$ cat src/rtl/palette_stream_decoder_pkg.sv
// Shared constants and constant-evaluated helpers for the palette stream decoder.
// Digit extraction uses compare/subtract against constant multiples, never a generic divider.
package palette_stream_decoder_pkg;

  localparam int unsigned MAX_LEVELS = 4;
  localparam int unsigned DIG_W      = 2;

  function automatic int unsigned cube_size(input int unsigned levels);
    return levels * levels * levels;
  endfunction

  function automatic int unsigned pix_w(input int unsigned r_w, input int unsigned g_w,
                                        input int unsigned b_w);
    return r_w + g_w + b_w;
  endfunction

  // Quotient of value by unit, assuming value < levels*unit; saturates at levels-1 otherwise.
  function automatic int unsigned digit_of(input int unsigned value, input int unsigned unit,
                                           input int unsigned levels);
    int unsigned q;
    q = 0;
    for (int unsigned k = 1; k < MAX_LEVELS; k++) begin
      if (k < levels && value >= k * unit) q = k;
    end
    return q;
  endfunction

endpackage

$ cat src/rtl/palette_stream_decoder_channel_level_scale.sv
// Combinational digit -> channel intensity: floor(d * (2**W - 1) / (LEVELS - 1)).
// Each case is a constant, so no arithmetic survives into the netlist.
module channel_level_scale
  import palette_stream_decoder_pkg::*;
#(
  parameter int unsigned LEVELS = 3,
  parameter int unsigned W      = 3
) (
  input  logic [DIG_W-1:0] digit,
  output logic [W-1:0]     level
);

  always_comb begin
    level = '0;
    for (int unsigned k = 0; k < LEVELS; k++) begin
      if (32'(digit) == k) level = W'((k * ((2 ** W) - 1)) / (LEVELS - 1));
    end
  end

endmodule

$ cat src/rtl/palette_stream_decoder.sv
// Two-stage valid/ready palette index -> RGB decoder (cube palette, LEVELS per channel).
// Define PALETTE_WR_EN to add a run-time override RAM with per-entry override flags.
module palette_stream_decoder
  import palette_stream_decoder_pkg::*;
#(
  parameter int unsigned IDX_W  = 5,
  parameter int unsigned LEVELS = 3,
  parameter int unsigned R_W    = 3,
  parameter int unsigned G_W    = 3,
  parameter int unsigned B_W    = 2
) (
  input  logic                   clk,
  input  logic                   rst,
  input  logic                   in_valid,
  output logic                   in_ready,
  input  logic [IDX_W-1:0]       in_idx,
  input  logic                   in_blank,
  output logic                   out_valid,
  input  logic                   out_ready,
  output logic [R_W-1:0]         rouge,
  output logic [G_W-1:0]         vert,
  output logic [B_W-1:0]         bleu,
  input  logic                   pal_we,
  input  logic [IDX_W-1:0]       pal_addr,
  input  logic [R_W+G_W+B_W-1:0] pal_data
);

  localparam int unsigned CUBE_SIZE = cube_size(LEVELS);
  localparam int unsigned PIX_W     = pix_w(R_W, G_W, B_W);
  localparam int unsigned PLANE     = LEVELS * LEVELS;

  logic             s2_take;
  logic             s1_load;
  logic [31:0]      idx_u;
  logic [31:0]      rem_u;
  logic [DIG_W-1:0] r_d, g_d, b_d;
  logic             black_d;

  logic             s1_valid;
  logic [DIG_W-1:0] s1_r, s1_g, s1_b;
  logic             s1_black;

  logic [R_W-1:0]   r_lvl, r_nxt;
  logic [G_W-1:0]   g_lvl, g_nxt;
  logic [B_W-1:0]   b_lvl, b_nxt;

  // Output register frees when empty or draining; stage 1 frees when empty or handing off.
  assign s2_take  = !out_valid || out_ready;
  assign in_ready = !s1_valid || s2_take;
  assign s1_load  = in_valid && in_ready;

  // Digit split: r = idx / L^2, then g/b from the remainder.
  always_comb begin
    idx_u = 32'(in_idx);
    r_d   = DIG_W'(digit_of(idx_u, PLANE, LEVELS));
    rem_u = idx_u - 32'(r_d) * PLANE;
    g_d   = DIG_W'(digit_of(rem_u, LEVELS, LEVELS));
    b_d   = DIG_W'(rem_u - 32'(g_d) * LEVELS);
  end

  always_ff @(posedge clk or posedge rst) begin
    if (rst) begin
      s1_valid <= 1'b0;
      s1_r     <= '0;
      s1_g     <= '0;
      s1_b     <= '0;
      s1_black <= 1'b0;
    end else if (s1_load) begin
      s1_valid <= 1'b1;
      s1_r     <= r_d;
      s1_g     <= g_d;
      s1_b     <= b_d;
      s1_black <= black_d;
    end else if (s2_take) begin
      s1_valid <= 1'b0;
    end
  end

  channel_level_scale #(
    .LEVELS(LEVELS),
    .W     (R_W)
  ) u_scale_r (
    .digit(s1_r),
    .level(r_lvl)
  );

  channel_level_scale #(
    .LEVELS(LEVELS),
    .W     (G_W)
  ) u_scale_g (
    .digit(s1_g),
    .level(g_lvl)
  );

  channel_level_scale #(
    .LEVELS(LEVELS),
    .W     (B_W)
  ) u_scale_b (
    .digit(s1_b),
    .level(b_lvl)
  );

`ifdef PALETTE_WR_EN
  localparam int unsigned ENTRIES = 2 ** IDX_W;

  logic [PIX_W-1:0]   pal_mem [ENTRIES];
  logic [ENTRIES-1:0] pal_flag;
  logic               s1_ovr;
  logic [PIX_W-1:0]   s1_pix;

  always_ff @(posedge clk) begin
    if (pal_we) pal_mem[pal_addr] <= pal_data;
  end

  always_ff @(posedge clk or posedge rst) begin
    if (rst) begin
      pal_flag <= '0;
    end else if (pal_we) begin
      pal_flag[pal_addr] <= 1'b1;
    end
  end

  // Read happens on the accept edge, so a same-edge write is not yet visible.
  always_ff @(posedge clk or posedge rst) begin
    if (rst) begin
      s1_ovr <= 1'b0;
      s1_pix <= '0;
    end else if (s1_load) begin
      s1_ovr <= pal_flag[in_idx];
      s1_pix <= pal_mem[in_idx];
    end
  end

  // An overridden entry is valid even above the cube range; blanking still wins.
  assign black_d = in_blank || (!pal_flag[in_idx] && idx_u >= CUBE_SIZE);

  always_comb begin
    if (s1_black) begin
      r_nxt = '0;
      g_nxt = '0;
      b_nxt = '0;
    end else if (s1_ovr) begin
      {r_nxt, g_nxt, b_nxt} = s1_pix;
    end else begin
      r_nxt = r_lvl;
      g_nxt = g_lvl;
      b_nxt = b_lvl;
    end
  end
`else
  logic pal_unused;
  assign pal_unused = ^{pal_we, pal_addr, pal_data};

  assign black_d = in_blank || (idx_u >= CUBE_SIZE);

  always_comb begin
    if (s1_black) begin
      r_nxt = '0;
      g_nxt = '0;
      b_nxt = '0;
    end else begin
      r_nxt = r_lvl;
      g_nxt = g_lvl;
      b_nxt = b_lvl;
    end
  end
`endif

  always_ff @(posedge clk or posedge rst) begin
    if (rst) begin
      out_valid <= 1'b0;
      rouge     <= '0;
      vert      <= '0;
      bleu      <= '0;
    end else if (s2_take) begin
      out_valid <= s1_valid;
      if (s1_valid) begin
        rouge <= r_nxt;
        vert  <= g_nxt;
        bleu  <= b_nxt;
      end
    end
  end

endmodule

$ cat config.mk
export PLATFORM = asap7
export DESIGN_NAME = palette_stream_decoder
export DESIGN_NICKNAME = d
export VERILOG_FILES = /design/src/rtl/palette_stream_decoder_pkg.sv /design/src/rtl/palette_stream_decoder_channel_level_scale.sv /design/src/rtl/palette_stream_decoder.sv
export SDC_FILE = /design/constraint.sdc
export NUM_CORES = 1
export LEC_CHECK = 0
export BUFFER_PORTS_ARGS = -buffer_cell BUFx2_ASAP7_75t_R
export CORE_ASPECT_RATIO = 1.1
export CORE_MARGIN = 1
export CORE_UTILIZATION = 50
export CORNER = TC
export CTS_CLUSTER_SIZE = 20
export DETAILED_ROUTE_END_ITERATION = 10
export PLACE_DENSITY_LB_ADDON = 0.15
export SLEW_MARGIN = 5
export SYNTH_ARGS = -nofsm -noshare
export SYNTH_HDL_FRONTEND = slang
export SYNTH_SLANG_ARGS = --single-unit
export TNS_END_PERCENT = 50
$ cat constraint.sdc
# times in ps, capacitances in fF
create_clock -name clk -period 250 [get_ports clk]
set_input_delay 50 -clock clk [delete_from_list [all_inputs] [get_ports clk]]
set_output_delay 50 -clock clk [all_outputs]
set_load 1 [all_outputs]
$ cat asap7_excerpts/config.mk
# Some lines of asap7/config.mk
# A value set with ?= is a default, which the design's own settings replace.
export DONT_USE_CELLS          = *x1p*_ASAP7* *xp*_ASAP7*
export DONT_USE_CELLS          += SDF* ICG*
export IO_PLACER_H             ?= M4
export IO_PLACER_V             ?= M5
export MIN_ROUTING_LAYER       ?= M2
export MIN_CLK_ROUTING_LAYER   ?= M4
export MAX_ROUTING_LAYER       ?= M7
$ cat asap7_excerpts/tech.lef
# Some lines of asap7/lef/asap7_tech_1x_201209.lef
LAYER M2
  TYPE ROUTING ;
  DIRECTION HORIZONTAL ;
  WIDTH 0.018 ;
  PITCH 0.045 0.036 ;
END M2
LAYER M3
  TYPE ROUTING ;
  DIRECTION VERTICAL ;
  PITCH 0.036 ;
  WIDTH 0.018 ;
END M3
LAYER M4
  TYPE ROUTING ;
  DIRECTION HORIZONTAL ;
  PITCH 0.048 ;
  WIDTH 0.024 ;
END M4
LAYER M5
  TYPE ROUTING ;
  DIRECTION VERTICAL ;
  PITCH 0.048 ;
  WIDTH 0.024 ;
END M5
LAYER M6
  TYPE ROUTING ;
  DIRECTION HORIZONTAL ;
  PITCH 0.064 ;
  WIDTH 0.032 ;
END M6
LAYER M7
  TYPE ROUTING ;
  DIRECTION VERTICAL ;
  PITCH 0.064 ;
  WIDTH 0.032 ;
  TYPE ROUTING ;
  DIRECTION VERTICAL ;
END M7
# Some lines of asap7/lef/asap7sc7p5t_28_R_1x_220121a.lef
SITE asap7sc7p5t
  CLASS CORE ;
  SIZE 0.054 BY 0.270 ;
END asap7sc7p5t
$ cat asap7_excerpts/setRC.tcl
# Some lines of asap7/setRC.tcl
# kohm/um and fF/um, for estimates until the routed wires are extracted.
set_layer_rc -layer M2 -resistance 4.62311E-02 -capacitance 1.84542E-01
set_layer_rc -layer M3 -resistance 3.63251E-02 -capacitance 1.53955E-01
set_layer_rc -layer M4 -resistance 2.03083E-02 -capacitance 1.89434E-01
set_layer_rc -layer M5 -resistance 1.93005E-02 -capacitance 1.71593E-01
set_layer_rc -layer M6 -resistance 1.18619E-02 -capacitance 1.76146E-01
set_layer_rc -layer M7 -resistance 1.25311E-02 -capacitance 1.47030E-01
set_wire_rc -signal -resistance 3.23151E-02 -capacitance 1.73323E-01
set_wire_rc -clock -resistance 5.13971E-02 -capacitance 1.44549E-01
$ cat asap7_excerpts/cells.lib
/* An excerpt, not the whole library; the values are those that the flow read. Cells: for some kinds
   of gate, the type with the most total area after synthesis of the first run. Some cells of the
   worst setup path after synthesis of the first run are included. Delay tables are given for some
   arcs of that path, cut to the rows and columns near its slews and loads. Where several tables fit
   an arc's edges, the slowest sets its delay; tables that set no delay on this path are left out.
   Further tables are examples, with their first few index points only. Units and nominal
   conditions, the same in each file, are given once. Everything else is left out. */
/* asap7/lib/NLDM/asap7sc7p5t_AO_RVT_TT_nldm_211120.lib.gz */
library (asap7sc7p5t_AO_RVT_TT_nldm_211120) {
  delay_model : table_lookup;
  capacitive_load_unit (1,ff);
  leakage_power_unit : "1pW";
  time_unit : "1ps";
  voltage_unit : "1V";
  nom_temperature : 25;
  nom_voltage : 0.7;
  operating_conditions (PVT_0P7V_25C) {
    process : 1;
    temperature : 25;
    voltage : 0.7;
  }
  lu_table_template (delay_template_7x7_x1) {
    variable_1 : input_net_transition;
    variable_2 : total_output_net_capacitance;
  }
  cell (AOI211x1_ASAP7_75t_R) {
    area : 0.17496;
    pin (Y) {
      direction : output;
      function : "(!A1 * !B * !C) + (!A2 * !B * !C)";
      max_capacitance : 46.08;
      timing () {
        related_pin : "C";
        timing_sense : negative_unate;
        timing_type : combinational;
        when : "(!A1 * A2 * !B)";
        cell_rise (delay_template_7x7_x1) {
          index_1 ("10, 20");
          index_2 ("0.72, 1.44");
          values ( \
            "13.4373, 17.7843", \
            "16.3941, 20.7176" \
          );
        }
      }
    }
    pin (A1) {
      direction : input;
      capacitance : 0.821352;
    }
    pin (A2) {
      direction : input;
      capacitance : 0.905058;
    }
    pin (B) {
      direction : input;
      capacitance : 0.880672;
    }
    pin (C) {
      direction : input;
      capacitance : 0.96419;
    }
  }
}
/* asap7/lib/NLDM/asap7sc7p5t_OA_RVT_TT_nldm_211120.lib.gz */
library (asap7sc7p5t_OA_RVT_TT_nldm_211120) {
  lu_table_template (delay_template_7x7_x1) {
    variable_1 : input_net_transition;
    variable_2 : total_output_net_capacitance;
  }
  cell (OA211x2_ASAP7_75t_R) {
    area : 0.11664;
    pin (Y) {
      direction : output;
      function : "(A1 * B * C) + (A2 * B * C)";
      max_capacitance : 92.16;
      timing () {
        related_pin : "C";
        timing_sense : positive_unate;
        timing_type : combinational;
        when : "(A1 * A2 * B)";
        cell_fall (delay_template_7x7_x1) {
          index_1 ("10, 20");
          index_2 ("1.44, 2.88");
          values ( \
            "38.6479, 42.7264", \
            "42.104, 46.1781" \
          );
        }
      }
    }
    pin (A1) {
      direction : input;
      capacitance : 0.488092;
    }
    pin (A2) {
      direction : input;
      capacitance : 0.516908;
    }
    pin (B) {
      direction : input;
      capacitance : 0.393812;
    }
    pin (C) {
      direction : input;
      capacitance : 0.404454;
    }
  }
  cell (OA21x2_ASAP7_75t_R) {
    area : 0.10206;
    leakage_power () {
      value : 177.822;
    }
    pin (Y) {
      direction : output;
      function : "(A1 * B) + (A2 * B)";
      max_capacitance : 92.16;
    }
    pin (A1) {
      direction : input;
      capacitance : 0.554684;
    }
    pin (A2) {
      direction : input;
      capacitance : 0.584891;
    }
    pin (B) {
      direction : input;
      capacitance : 0.572654;
    }
  }
}
/* asap7/lib/NLDM/asap7sc7p5t_SEQ_RVT_TT_nldm_220123.lib */
library (asap7sc7p5t_SEQ_RVT_TT_nldm_220123) {
  lu_table_template (delay_template_7x7) {
    variable_1 : input_net_transition;
    variable_2 : total_output_net_capacitance;
  }
  power_lut_template (passive_power_template_7x1) {
    variable_1 : input_transition_time;
  }
  cell (DFFASRHQNx1_ASAP7_75t_R) {
    area : 0.37908;
    leakage_power () {
      value : 288.555;
    }
    pin (QN) {
      direction : output;
      function : "IQN";
      max_capacitance : 46.08;
      timing () {
        related_pin : "CLK";
        timing_sense : non_unate;
        timing_type : rising_edge;
        cell_fall (delay_template_7x7) {
          index_1 ("5, 10");
          index_2 ("0.72, 1.44, 2.88, 5.76");
          values ( \
            "52.3163, 58.133, 67.2161, 80.6453", \
            "54.0278, 59.8579, 68.9454, 82.3745" \
          );
        }
      }
    }
    pin (CLK) {
      direction : input;
      capacitance : 0.462899;
      internal_power () {
        when : "(!D * !RESETN * !SETN * !QN)";
        rise_power (passive_power_template_7x1) {
          index_1 ("5, 10, 20");
          values ( \
            "0.267014, 0.264108, 0.259228" \
          );
        }
      }
    }
    pin (D) {
      direction : input;
      capacitance : 0.561679;
    }
    pin (RESETN) {
      direction : input;
      capacitance : 0.73979;
    }
    pin (SETN) {
      direction : input;
      capacitance : 1.07945;
    }
    ff (IQN,IQNN) {
      clear : "!SETN";
      clocked_on : "CLK";
      next_state : "!D";
      preset : "!RESETN";
    }
  }
}
/* asap7/lib/NLDM/asap7sc7p5t_SIMPLE_RVT_TT_nldm_211120.lib.gz */
library (asap7sc7p5t_SIMPLE_RVT_TT_nldm_211120) {
  lu_table_template (delay_template_7x7_x1) {
    variable_1 : input_net_transition;
    variable_2 : total_output_net_capacitance;
  }
  cell (AND2x4_ASAP7_75t_R) {
    area : 0.1458;
    pin (Y) {
      direction : output;
      function : "(A * B)";
      max_capacitance : 184.32;
      timing () {
        related_pin : "B";
        timing_sense : positive_unate;
        timing_type : combinational;
        cell_fall (delay_template_7x7_x1) {
          index_1 ("5, 10");
          index_2 ("2.88, 5.76, 11.52");
          values ( \
            "18.3162, 21.3482, 26.6195", \
            "19.9531, 23.0185, 28.2811" \
          );
        }
      }
    }
    pin (A) {
      direction : input;
      capacitance : 1.02282;
    }
    pin (B) {
      direction : input;
      capacitance : 0.986417;
    }
  }
  cell (NAND2x1_ASAP7_75t_R) {
    area : 0.08748;
    leakage_power () {
      value : 91.2355;
    }
    pin (Y) {
      direction : output;
      function : "(!A) + (!B)";
      max_capacitance : 46.08;
    }
    pin (A) {
      direction : input;
      capacitance : 0.990183;
    }
    pin (B) {
      direction : input;
      capacitance : 0.990331;
    }
  }
}
# Use of the excerpt's cells after synthesis of the first run
[synth_cell_usage]
columns = ["cell", "count", "area_um2"]
rows = [
  ["DFFASRHQNx1", 15, 5.686],
  ["OA21x2", 10, 1.021],
  ["NAND2x1", 10, 0.875],
  ["AOI211x1", 4, 0.700],
  ["OA211x2", 6, 0.700],
  ["AND2x4", 1, 0.146],
  ["other types (19)", 70, 6.299],
  ["total", 116, 15.426],
]

# Worst setup path after synthesis of the first run, arc by arc
# No wires, ideal clock.
[synth_launch]
path_type = "register -> register"
launch_clk_at_ps = 0.0
[synth_arcs]
columns = ["cell", "arc", "edges", "input_transition_ps", "fanout", "output_load_fF", "arc_delay_ps"]
rows = [
  ["DFFASRHQNx1", "CLK -> QN", "rise -> fall", 0.0, 4, 2.82, 65.1],
  ["OR3x1", "B -> Y", "fall -> fall", 37.8, 1, 1.20, 37.4],
  ["BUFx6f", "A -> Y", "fall -> fall", 15.7, 4, 3.97, 20.6],
  ["AND2x4", "B -> Y", "fall -> fall", 9.3, 8, 4.97, 21.9],
  ["OA211x2", "C -> Y", "fall -> fall", 13.2, 1, 0.96, 38.4],
  ["AOI211x1", "C -> Y", "fall -> rise", 14.0, 1, 0.56, 13.7],
]
[synth_path_end]
t_arrival_ps = 197.1
required_time_ps = 221.4
path_slack_ps = 24.3

==> results.txt, run 1 <==
Final WL -> 237 um
Worst path required time -> 200 ps
Placed instance count -> 183
Sequential area share after synthesis -> 36.86%
Type of origin of the critical path -> flip-flop
CTS Hold Bufs -> 0
Drt wl/cell -> 1.261 um
Final Hold Vio Count -> 0
Area Growth Syn to Fin -> 17.96%
DRC violations left -> 0
Non-Filler Instances -> 188
Critical-path top delay cell -> DFFASRHQNx1
Largest net degree at the start of global routing -> 16
Min Tclk post-route -> 241.1 ps
Crit Path Max Fanout -> 4
LEAKAGE -> 11.17 nW
Routed vias -> 1043
Initial Util -> 51.94%
Post-Syn Area -> 15.43 um^2
Power density cells -> 10670 nW/um^2
Total CTS buffers -> 3
Max frequency -> 4148 MHz
Final Max Slew Viols -> 0
Total grt overflow -> 0
Die area -> 57.08 um^2
Worst Path Buf+Inv -> 1
FILL cells -> 184
RSZ-0062 raised after global routing -> no
Synth Warn # -> 1
FP Rows -> 21
DRT antenna net count -> 0
Min-delay src -> out_ready
CP Data Arrival Time -> 191 ps
Reg2reg start -> out_valid
Final design utilization -> 61.27%
DP Wirelength -> 196.7 um
Net Switching -> 0.06540 mW
Async SR Flop Fraction -> 100.0%
Net Sw Frac -> 33.69%
Clock network power share -> 19.2%
Reg2reg setup slack -> 20 ps
Vias per cell -> 5.548
Worst min-delay path class -> in2reg
Worst-path cell chain -> OR3x1, BUFx2
Reg2Reg Capture Point -> s1_black
Share of cells above drive strength 1 -> 36.99%
Register Area -> 5.686 um^2
Nets@finish -> 171
H-tree Lvls -> 1
Measured slew at the worst slew-check pin -> 121.1 ps
Flops & latches, synth -> 15
Setup TNS -> 0 ps
Sequential power share -> 43.4%
1st-iter DRT viols -> 19
Root Buffer -> BUFx2
Hold depth -> 2
IO buf count -> 19
VDD IR-drop max -> 5.270 mV
Synthesized area per cell -> 0.1330 um^2
Total track usage -> 5.638%
Ratio of final minimum period to clock period -> 96.44%
Clock skew -> 2.825 ps
Multi-input combinational cell area -> 8.034 um^2
Core footprint -> 29.70 um^2
Distinct cells, synth -> 25
Initial DRT Pass Iterations -> 2
Io pins -> 34
Clock Tree Buf Depth -> 2
Internal power -> 0.1287 mW
Global-route wire length before repair -> 420 um
Crit end category -> primary output
Max-Cap Viols -> 0
Die W -> 7.295 um
Diodes inserted -> 0
Slowest stage delay, CP -> 73 ps
Reg clk slew, reported paths -> 25 ps
Sink Count -> 15
Final setup fails -> 0
Share of power burned in combinational logic -> 37.4%
Die Y -> 7.825 um
R2R depth -> 4
WHS -> 16.70 ps
Number of global-route vias before repair -> 1057
Worst slew margin -> 62.15%
Final RePlAce weighted congestion -> 0.4689
Mapped Cells -> 116
Post-synth top flop -> DFFASRHQNx1
CTS tree -> built
Hold EP -> out_valid
Critical path class -> reg2out
Crit-path leading delay family -> flip-flops
Skew-Pair Late Insertion Delay -> 42 ps
Outcome -> completed
## cell usage after synthesis, types with 4 or more instances
| cell type | count | area [um^2] |
|---|---|---|
| OR3x1 | 7 | 0.6124 |
| OR2x2 | 4 | 0.3499 |
| INVx1 | 17 | 0.7436 |
| BUFx2 | 5 | 0.3645 |
| DFFASRHQNx1 | 15 | 5.686 |
| NAND2x1 | 10 | 0.8748 |
| OA211x2 | 6 | 0.6998 |
| AOI211x1 | 4 | 0.6998 |
| OA21x2 | 10 | 1.021 |
| AO21x1 | 8 | 0.6998 |
| OAI21x1 | 7 | 0.8165 |
## power by group through the flow
stage	combinational (mW)	sequential, mW	clock [mW]
2_1_floorplan	0.0613	0.0850	0
3_3_place_gp	0.0715	0.0860	0
3_5_place_dp	0.0724	0.0863	0
4_1_cts	0.0726	0.0845	0.0384
5_1_grt	0.0769	0.0850	0.0401
6_report	0.0726	0.0842	0.0373
## cells by family after synthesis
group,after synthesis,share of synthesized area [%]
AO/OA/AOI/OAI,40,30.25
AND/OR/NAND/NOR,30,17.58
buffers and inverters,26,10.78
flip-flops,15,36.86
XOR/XNOR,4,4.253
other,1,0.2836
## flip-flops by register name, indices dropped and copies added, names as in the netlist
name,flops
s1_black,1
vert,2
out_valid,1
s1_r,2
s1_valid,1
s1_b,2
rouge,2
s1_g,2
bleu,2
## worst max path at each step
| stage | start | cells after the start | slack, ps | to |
|---|---|---|---|---|
| final | out_valid | 2 | 9 | in_ready |
| after global routing | out_valid | 2 | 1 | in_ready |
| after CTS | out_valid | 2 | 3 | in_ready |
| after detailed placement | out_valid | 4 | 18 | s1_b[0] |
| after global placement | out_valid | 4 | 21 | s1_b[1] |
| after floorplan | out_valid | 5 | 24 | s1_b[1] |
## stage by stage
step           area, um^2  setup WS, ps  total power, mW
6_report            18.20         8.895           0.1941
5_1_grt             18.20         1.410           0.2019
3_5_place_dp        17.82         17.52           0.1587
4_1_cts             18.11         3.026           0.1955
3_3_place_gp        17.82         21.31           0.1574
2_1_floorplan       16.04         24.34           0.1463
## cell type report
type,instances,share of cell area (%)
multi-input combinational,74,44.15
sequential,15,31.25
timing repair buffer,21,8.574
tap,42,6.731
inverter,17,4.087
tie,15,3.606
clock buffer,4,1.603
## layout by cell type, fill, tap and decap left out, drive strengths merged, types with 2 or more instances in the layout
| cell type | netlist | layout |
|---|---|---|
| BUF | 9 | 25 |
| OR2 | 4 | 4 |
| OR3 | 7 | 7 |
| AO21 | 8 | 8 |
| AOI211 | 4 | 4 |
| AOI21 | 2 | 2 |
| OA21 | 10 | 10 |
| AND3 | 3 | 3 |
| TIEHI | 1 | 15 |
| OA211 | 6 | 6 |
| DFFASRHQN | 15 | 15 |
| AND2 | 3 | 3 |
| INV | 17 | 17 |
| XNOR2 | 4 | 4 |
| OAI21 | 7 | 7 |
| NOR2 | 2 | 2 |
| NAND2 | 10 | 10 |
## timing repair
action | 4_1_cts | 5_1_grt
resized for setup | 0 | 0
setup buffers | 0 | 1
setup endpoints to repair | 0 | 1
## metal layers
metal | vias to the layer above | track usage, % | wire length [um]
M6 | 0 | 0 | 0
M2 | 572 | 11.20 | 80
M1 | 432 | - | -
M5 | 0 | 2.666 | 11
M3 | 27 | 12.32 | 132
M4 | 12 | 1.279 | 12
M7 | - | 0 | 0
Power figures use the tool's default switching activity.
==> inputs of run 2 (changes only) <==
- clock period: 250 -> 230 ps (I/O delays scaled with it)
==> run 2 against run 1 <==
  * Cell count increased by 2.7%
  * Highest routed layer unchanged
  * Global-route usage increased by 0.10 points
  * Critical endpoint unchanged
  * Non-clock buffer count increased by 5
==> results.txt, run 2 (same netlist as run 1, synthesis figures left out) <==
Die Y -> 7.825 um (unchanged)
Clock Tree Buf Depth -> 2 (unchanged)
Final RePlAce weighted congestion -> 0.4782 (was 0.4689)
FILL cells -> 164 (was 184)
Drt wl/cell -> 1.233 um (was 1.261 um)
Final WL -> 238 um (was 237 um)
Hold EP -> out_valid (unchanged)
Reg clk slew, reported paths -> 27 ps (was 25 ps)
IO buf count -> 19 (unchanged)
LEAKAGE -> 12.01 nW (was 11.17 nW)
Power density cells -> 12170 nW/um^2 (was 10670 nW/um^2)
Sink Count -> 15 (unchanged)
Worst path required time -> 184 ps (was 200 ps)
Nets@finish -> 176 (was 171)
FP Rows -> 21 (unchanged)
Die area -> 57.08 um^2 (unchanged)
Reg2reg start -> out_valid (unchanged)
Outcome -> completed (unchanged)
Final Max Slew Viols -> 0 (unchanged)
Global-route wire length before repair -> 424 um (was 420 um)
Hold depth -> 2 (unchanged)
Worst slew margin -> 62.70% (was 62.15%)
Final Hold Vio Count -> 0 (unchanged)
DRT M2 WL -> 75 um (was 80 um)
Number of global-route vias before repair -> 1104 (was 1057)
M4 Routed Length -> 17 um (was 12 um)
Max frequency -> 4472 MHz
Die W -> 7.295 um (unchanged)
Total track usage -> 5.739% (was 5.638%)
Crit Path Max Fanout -> 4 (unchanged)
Detail Route M3 WL -> 131 um (was 132 um)
RSZ-0062 raised after global routing -> yes (was no)
DRC violations left -> 0 (unchanged)
Ratio of final minimum period to clock period -> 97.22%
Root Buffer -> BUFx2 (unchanged)
Commonest non-fill, non-tap cell in the layout -> BUFx2 (unchanged)
Worst min-delay path class -> in2reg (unchanged)
Final setup fails -> 0 (unchanged)
Area Growth Syn to Fin -> 21.83% (was 17.96%)
Vias per cell -> 5.425 (was 5.548)
Skew-Pair Late Insertion Delay -> 43 ps (was 42 ps)
Final Power -> 0.2287 mW (was 0.1941 mW)
Largest net degree at the start of global routing -> 16 (unchanged)
Min Tclk post-route -> 223.6 ps
Total CTS buffers -> 3 (unchanged)
Critical path class -> reg2out (unchanged)
Core footprint -> 29.70 um^2 (unchanged)
Reg2reg setup slack -> 16 ps (was 20 ps)
Crit end category -> primary output (unchanged)
Share of cells above drive strength 1 -> 39.74% (was 36.99%)
CP Data Arrival Time -> 178 ps (was 191 ps)
1st-iter DRT viols -> 23 (was 19)
Measured slew at the worst slew-check pin -> 119.4 ps (was 121.1 ps)
Diodes inserted -> 0 (unchanged)
H-tree Lvls -> 1 (unchanged)
Reg2Reg Capture Point -> s1_b[1] (was s1_black)
Routed vias -> 1047 (was 1043)
Clock skew -> 3.235 ps (was 2.825 ps)
Setup WS post-layout -> 6.395 ps (was 8.895 ps)
Initial DRT Pass Iterations -> 2 (unchanged)
Most frequent cells in the layout -> BUFx2 (21), INVx1 (17), DFFASRHQNx1 (15), TIEHIx1 (15) (was BUFx2 (23), INVx1 (17), DFFASRHQNx1 (15), TIEHIx1 (15))
Io pins -> 34 (unchanged)
DRT antenna net count -> 0 (unchanged)
Initial Util -> 51.94% (unchanged)
DP Wirelength -> 199.2 um (was 196.7 um)
R2R depth -> 4 (unchanged)
Type of origin of the critical path -> flip-flop (unchanged)
CTS tree -> built (unchanged)
Place WS -> -0.6356 ps (was 17.52 ps)
CTS Hold Bufs -> 0 (unchanged)
VDD IR-drop max -> 6.411 mV (was 5.270 mV)
Min-delay src -> out_ready (unchanged)
Total grt overflow -> 0 (unchanged)
WHS -> 11.03 ps (was 16.70 ps)
Max-Cap Viols -> 0 (unchanged)
-- run 2: cell count changes in the layout (fill, tap and decap cells not counted), sizes merged --
| cell | before | now |
|---|---|---|
| BUF | 25 | 30 |
-- run 2: critical path: stages, from the launching register on --
cell,delay (ps)
DFFASRHQNx1,66
OR3x2,46
BUFx3,23
-- run 2: per-layer routing --
metal / track usage [%] / vias to the layer above / part of all wire [%]
M1: - / 442 / -
M5: 2.742 / 0 / 5.0
M3: 13.17 / 34 / 55
M4: 1.731 / 12 / 7.1
M7: 0 / - / 0
M2: 10.18 / 559 / 32
M6: 0 / 0 / 0
-- run 2: worst max-delay path by stage --
stage | start | end | depth (start not counted)
finish | out_valid | in_ready | 2
global route | out_valid | in_ready | 2
CTS | out_valid | in_ready | 2
detailed placement | out_valid | s1_b[1] | 4
global placement | out_valid | s1_b[1] | 4
floorplan | out_valid | s1_b[1] | 5
-- run 2: per-stage QoR --
stage                     setup TNS [ps]  area [um^2]  util [%]  cells
after floorplan                        0        16.04         -    130
after global placement                 0        18.25     61.46    188
after detailed placement         -0.6356        18.25     61.46    188
after CTS                              0        18.76     63.18    193
after global routing            -0.01985        18.79     63.28    193
final                                  0        18.79     63.28    193
-- run 2: power by group --
part	internal, mW	switching [mW]
clock	0.0316	0.0243
sequential	0.0817	0.00939
combinational	0.0427	0.0391
-- run 2: cell type report --
| type | instances | area, um^2 | share of cell area (%) |
|---|---|---|---|
| Clock buffer | 4 | 0.4228 | 2.250 |
| Inverter | 17 | 0.7436 | 3.957 |
| Multi-Input combinational cell | 74 | 8.048 | 42.82 |
| Sequential cell | 15 | 5.686 | 30.26 |
| Tap cell | 42 | 1.225 | 6.517 |
| Tie cell | 15 | 0.6561 | 3.491 |
| Timing Repair Buffer | 26 | 2.012 | 10.71 |
-- run 2: timing repair --
action                     in CTS  in global routing
hold endpoints to repair        0                  0
pin swaps                       0                  1
setup endpoints to repair       2                  1
setup buffers                   1                  0
gates resized for setup         0                  2
==> inputs of run 3 (changes only) <==
- MAX_ROUTING_LAYER: default -> M5
- SLEW_MARGIN: 5 -> 25
==> run 3 against run 2 <==
  * Total power is essentially flat
  * Clock skew decreased by 0.051 ps
  * Global-route usage rose by 1.8 points
  * Utilization unchanged
  * Wire length increased by 0.42%
  * Critical path depth unchanged
  * Maximum frequency hardly changed
  * First-iteration DRC count is 22% lower
  * Critical endpoint unchanged
  * Largest power group unchanged
==> results.txt, run 3 (same netlist as run 1, synthesis figures left out) <==
Outcome -> completed (unchanged)
Largest net degree at the start of global routing -> 16 (unchanged)
Worst-path cell chain -> OR3x2, BUFx3 (unchanged)
Stages on the worst setup path -> 2 (unchanged)
CP Data Arrival Time -> 178 ps (about the same)
Critical-path top delay cell -> DFFASRHQNx1 (unchanged)
1st-iter DRT viols -> 18 (was 23)
Reg2reg start -> out_valid (unchanged)
Hold depth -> 2 (unchanged)
Detail Route M3 WL -> 132 um (was 131 um)
Root Buffer -> BUFx2 (unchanged)
Skew-Pair Late Insertion Delay -> 43 ps (about the same)
Worst path required time -> 184 ps (about the same)
Min-delay src -> out_ready (unchanged)
DRC violations left -> 0 (unchanged)
Final Power -> 0.2287 mW (about the same)
Drt wl/cell -> 1.238 um (was 1.233 um)
Worst min-delay path class -> in2reg (unchanged)
DRT M2 WL -> 79 um (was 75 um)
Crit-path leading delay family -> flip-flops (unchanged)
Final RePlAce weighted congestion -> 0.5260 (was 0.4782)
VDD IR-drop max -> 6.406 mV (was 6.411 mV)
Worst slew margin -> 62.81% (was 62.70%)
Most frequent cells in the layout -> BUFx2 (21), INVx1 (17), DFFASRHQNx1 (15), TIEHIx1 (15) (unchanged)
Final Hold Vio Count -> 0 (unchanged)
Critical path class -> reg2out (unchanged)
Sink Count -> 15 (unchanged)
RSZ-0062 raised after global routing -> yes (unchanged)
Hold EP -> out_valid (unchanged)
M4 Routed Length -> 14 um (was 17 um)
Total track usage -> 7.498% (was 5.739%)
Routed vias -> 1063 (was 1047)
Diodes inserted -> 0 (unchanged)
Clock skew -> 3.183 ps (was 3.235 ps)
Share of cells above drive strength 1 -> 39.74% (unchanged)
Min Tclk post-route -> 223.5 ps (was 223.6 ps)
H-tree Lvls -> 1 (unchanged)
Reg clk slew, reported paths -> 27 ps (about the same)
CTS Hold Bufs -> 0 (unchanged)
Die area -> 57.08 um^2 (unchanged)
FP Rows -> 21 (unchanged)
Post-route cell area -> 18.79 um^2 (unchanged)
Final WL -> 239 um (was 238 um)
FILL cells -> 164 (unchanged)
Clock Tree Buf Depth -> 2 (unchanged)
Crit end category -> primary output (unchanged)
Final Max Slew Viols -> 0 (unchanged)
Vias per cell -> 5.508 (was 5.425)
Total grt overflow -> 0 (unchanged)
Crit Path Max Fanout -> 4 (unchanged)
Slowest stage delay, CP -> 65 ps (was 66 ps)
Core footprint -> 29.70 um^2 (unchanged)
Initial Util -> 51.94% (unchanged)
DP Wirelength -> 199.2 um (unchanged)
Reg2reg setup slack -> 16 ps (about the same)
Reg2Reg Capture Point -> s1_b[1] (unchanged)
DRT antenna net count -> 0 (unchanged)
Die Y -> 7.825 um (unchanged)
IO buf count -> 19 (unchanged)
R2R depth -> 4 (unchanged)
Number of global-route vias before repair -> 1098 (was 1104)
Final setup fails -> 0 (unchanged)
Max-Cap Viols -> 0 (unchanged)
Global-route wire length before repair -> 425 um (was 424 um)
Power density cells -> 12170 nW/um^2 (about the same)
LEAKAGE -> 12.01 nW (unchanged)
Total CTS buffers -> 3 (unchanged)
Die W -> 7.295 um (unchanged)
Worst Path Buf+Inv -> 1 (unchanged)
Max frequency -> 4474 MHz (was 4472 MHz)
Commonest non-fill, non-tap cell in the layout -> BUFx2 (unchanged)
Type of origin of the critical path -> flip-flop (unchanged)
Ratio of final minimum period to clock period -> 97.19% (was 97.22%)
Placed cell area -> 18.25 um^2 (unchanged)
Io pins -> 34 (unchanged)
Nets@finish -> 176 (unchanged)
Area Growth Syn to Fin -> 21.83% (unchanged)
CTS tree -> built (unchanged)
Measured slew at the worst slew-check pin -> 119.0 ps (was 119.4 ps)
Initial DRT Pass Iterations -> 2 (unchanged)
run 3: worst max path at each step:
| stage | start | end | slack (ps) |
|---|---|---|---|
| 3_3_place_gp | out_valid | s1_b[1] | 1 |
| 4_1_cts | out_valid | in_ready | 0.04 |
| 5_1_grt | out_valid | in_ready | -0.02 |
| 3_5_place_dp | out_valid | s1_b[1] | -0.7 |
| 6_report | out_valid | in_ready | 6 |
| 2_1_floorplan | out_valid | s1_b[1] | 4 |
run 3: per-stage QoR:
step                setup WS (ps)  cells  hold slack [ps]  utilization, %  TNS [ps]
finish                      6.470    193            11.10           63.28         0
CTS                       0.03753    193            9.827           63.18         0
floorplan                   4.336    130            42.77               -         0
global placement            1.067    188            61.51           61.46         0
global route             -0.01985    193            8.681           63.28  -0.01985
detailed placement        -0.6669    188            62.66           61.46   -0.6669
run 3: area by class of cell:
class	instances	area, um^2	share of cell area [%]
Multi-Input combinational cell	74	8.048	42.82
Inverter	17	0.7436	3.957
Clock buffer	4	0.4228	2.250
Tie cell	15	0.6561	3.491
Timing Repair Buffer	26	2.012	10.71
Sequential cell	15	5.686	30.26
Tap cell	42	1.225	6.517
run 3: per-layer routing:
metal	global-route usage (%)	up-vias	part of all wire [%]
M1	-	442	-
M2	10.46	575	33
M3	13.11	34	55
M4	1.430	12	5.9
M5	2.818	0	5.0
M6	-	0	0
M7	-	-	0
run 3: timing repair:
| action | CTS | global route |
|---|---|---|
| setup buffers | 1 | 0 |
| pin swaps | 0 | 1 |
| resized for setup | 0 | 2 |
| setup endpoints to repair | 2 | 1 |
run 3: report_power, final:
part	switching (mW)	internal (mW)
Clock	0.0243	0.0316
Combinational	0.0390	0.0427
Sequential	0.00941	0.0817
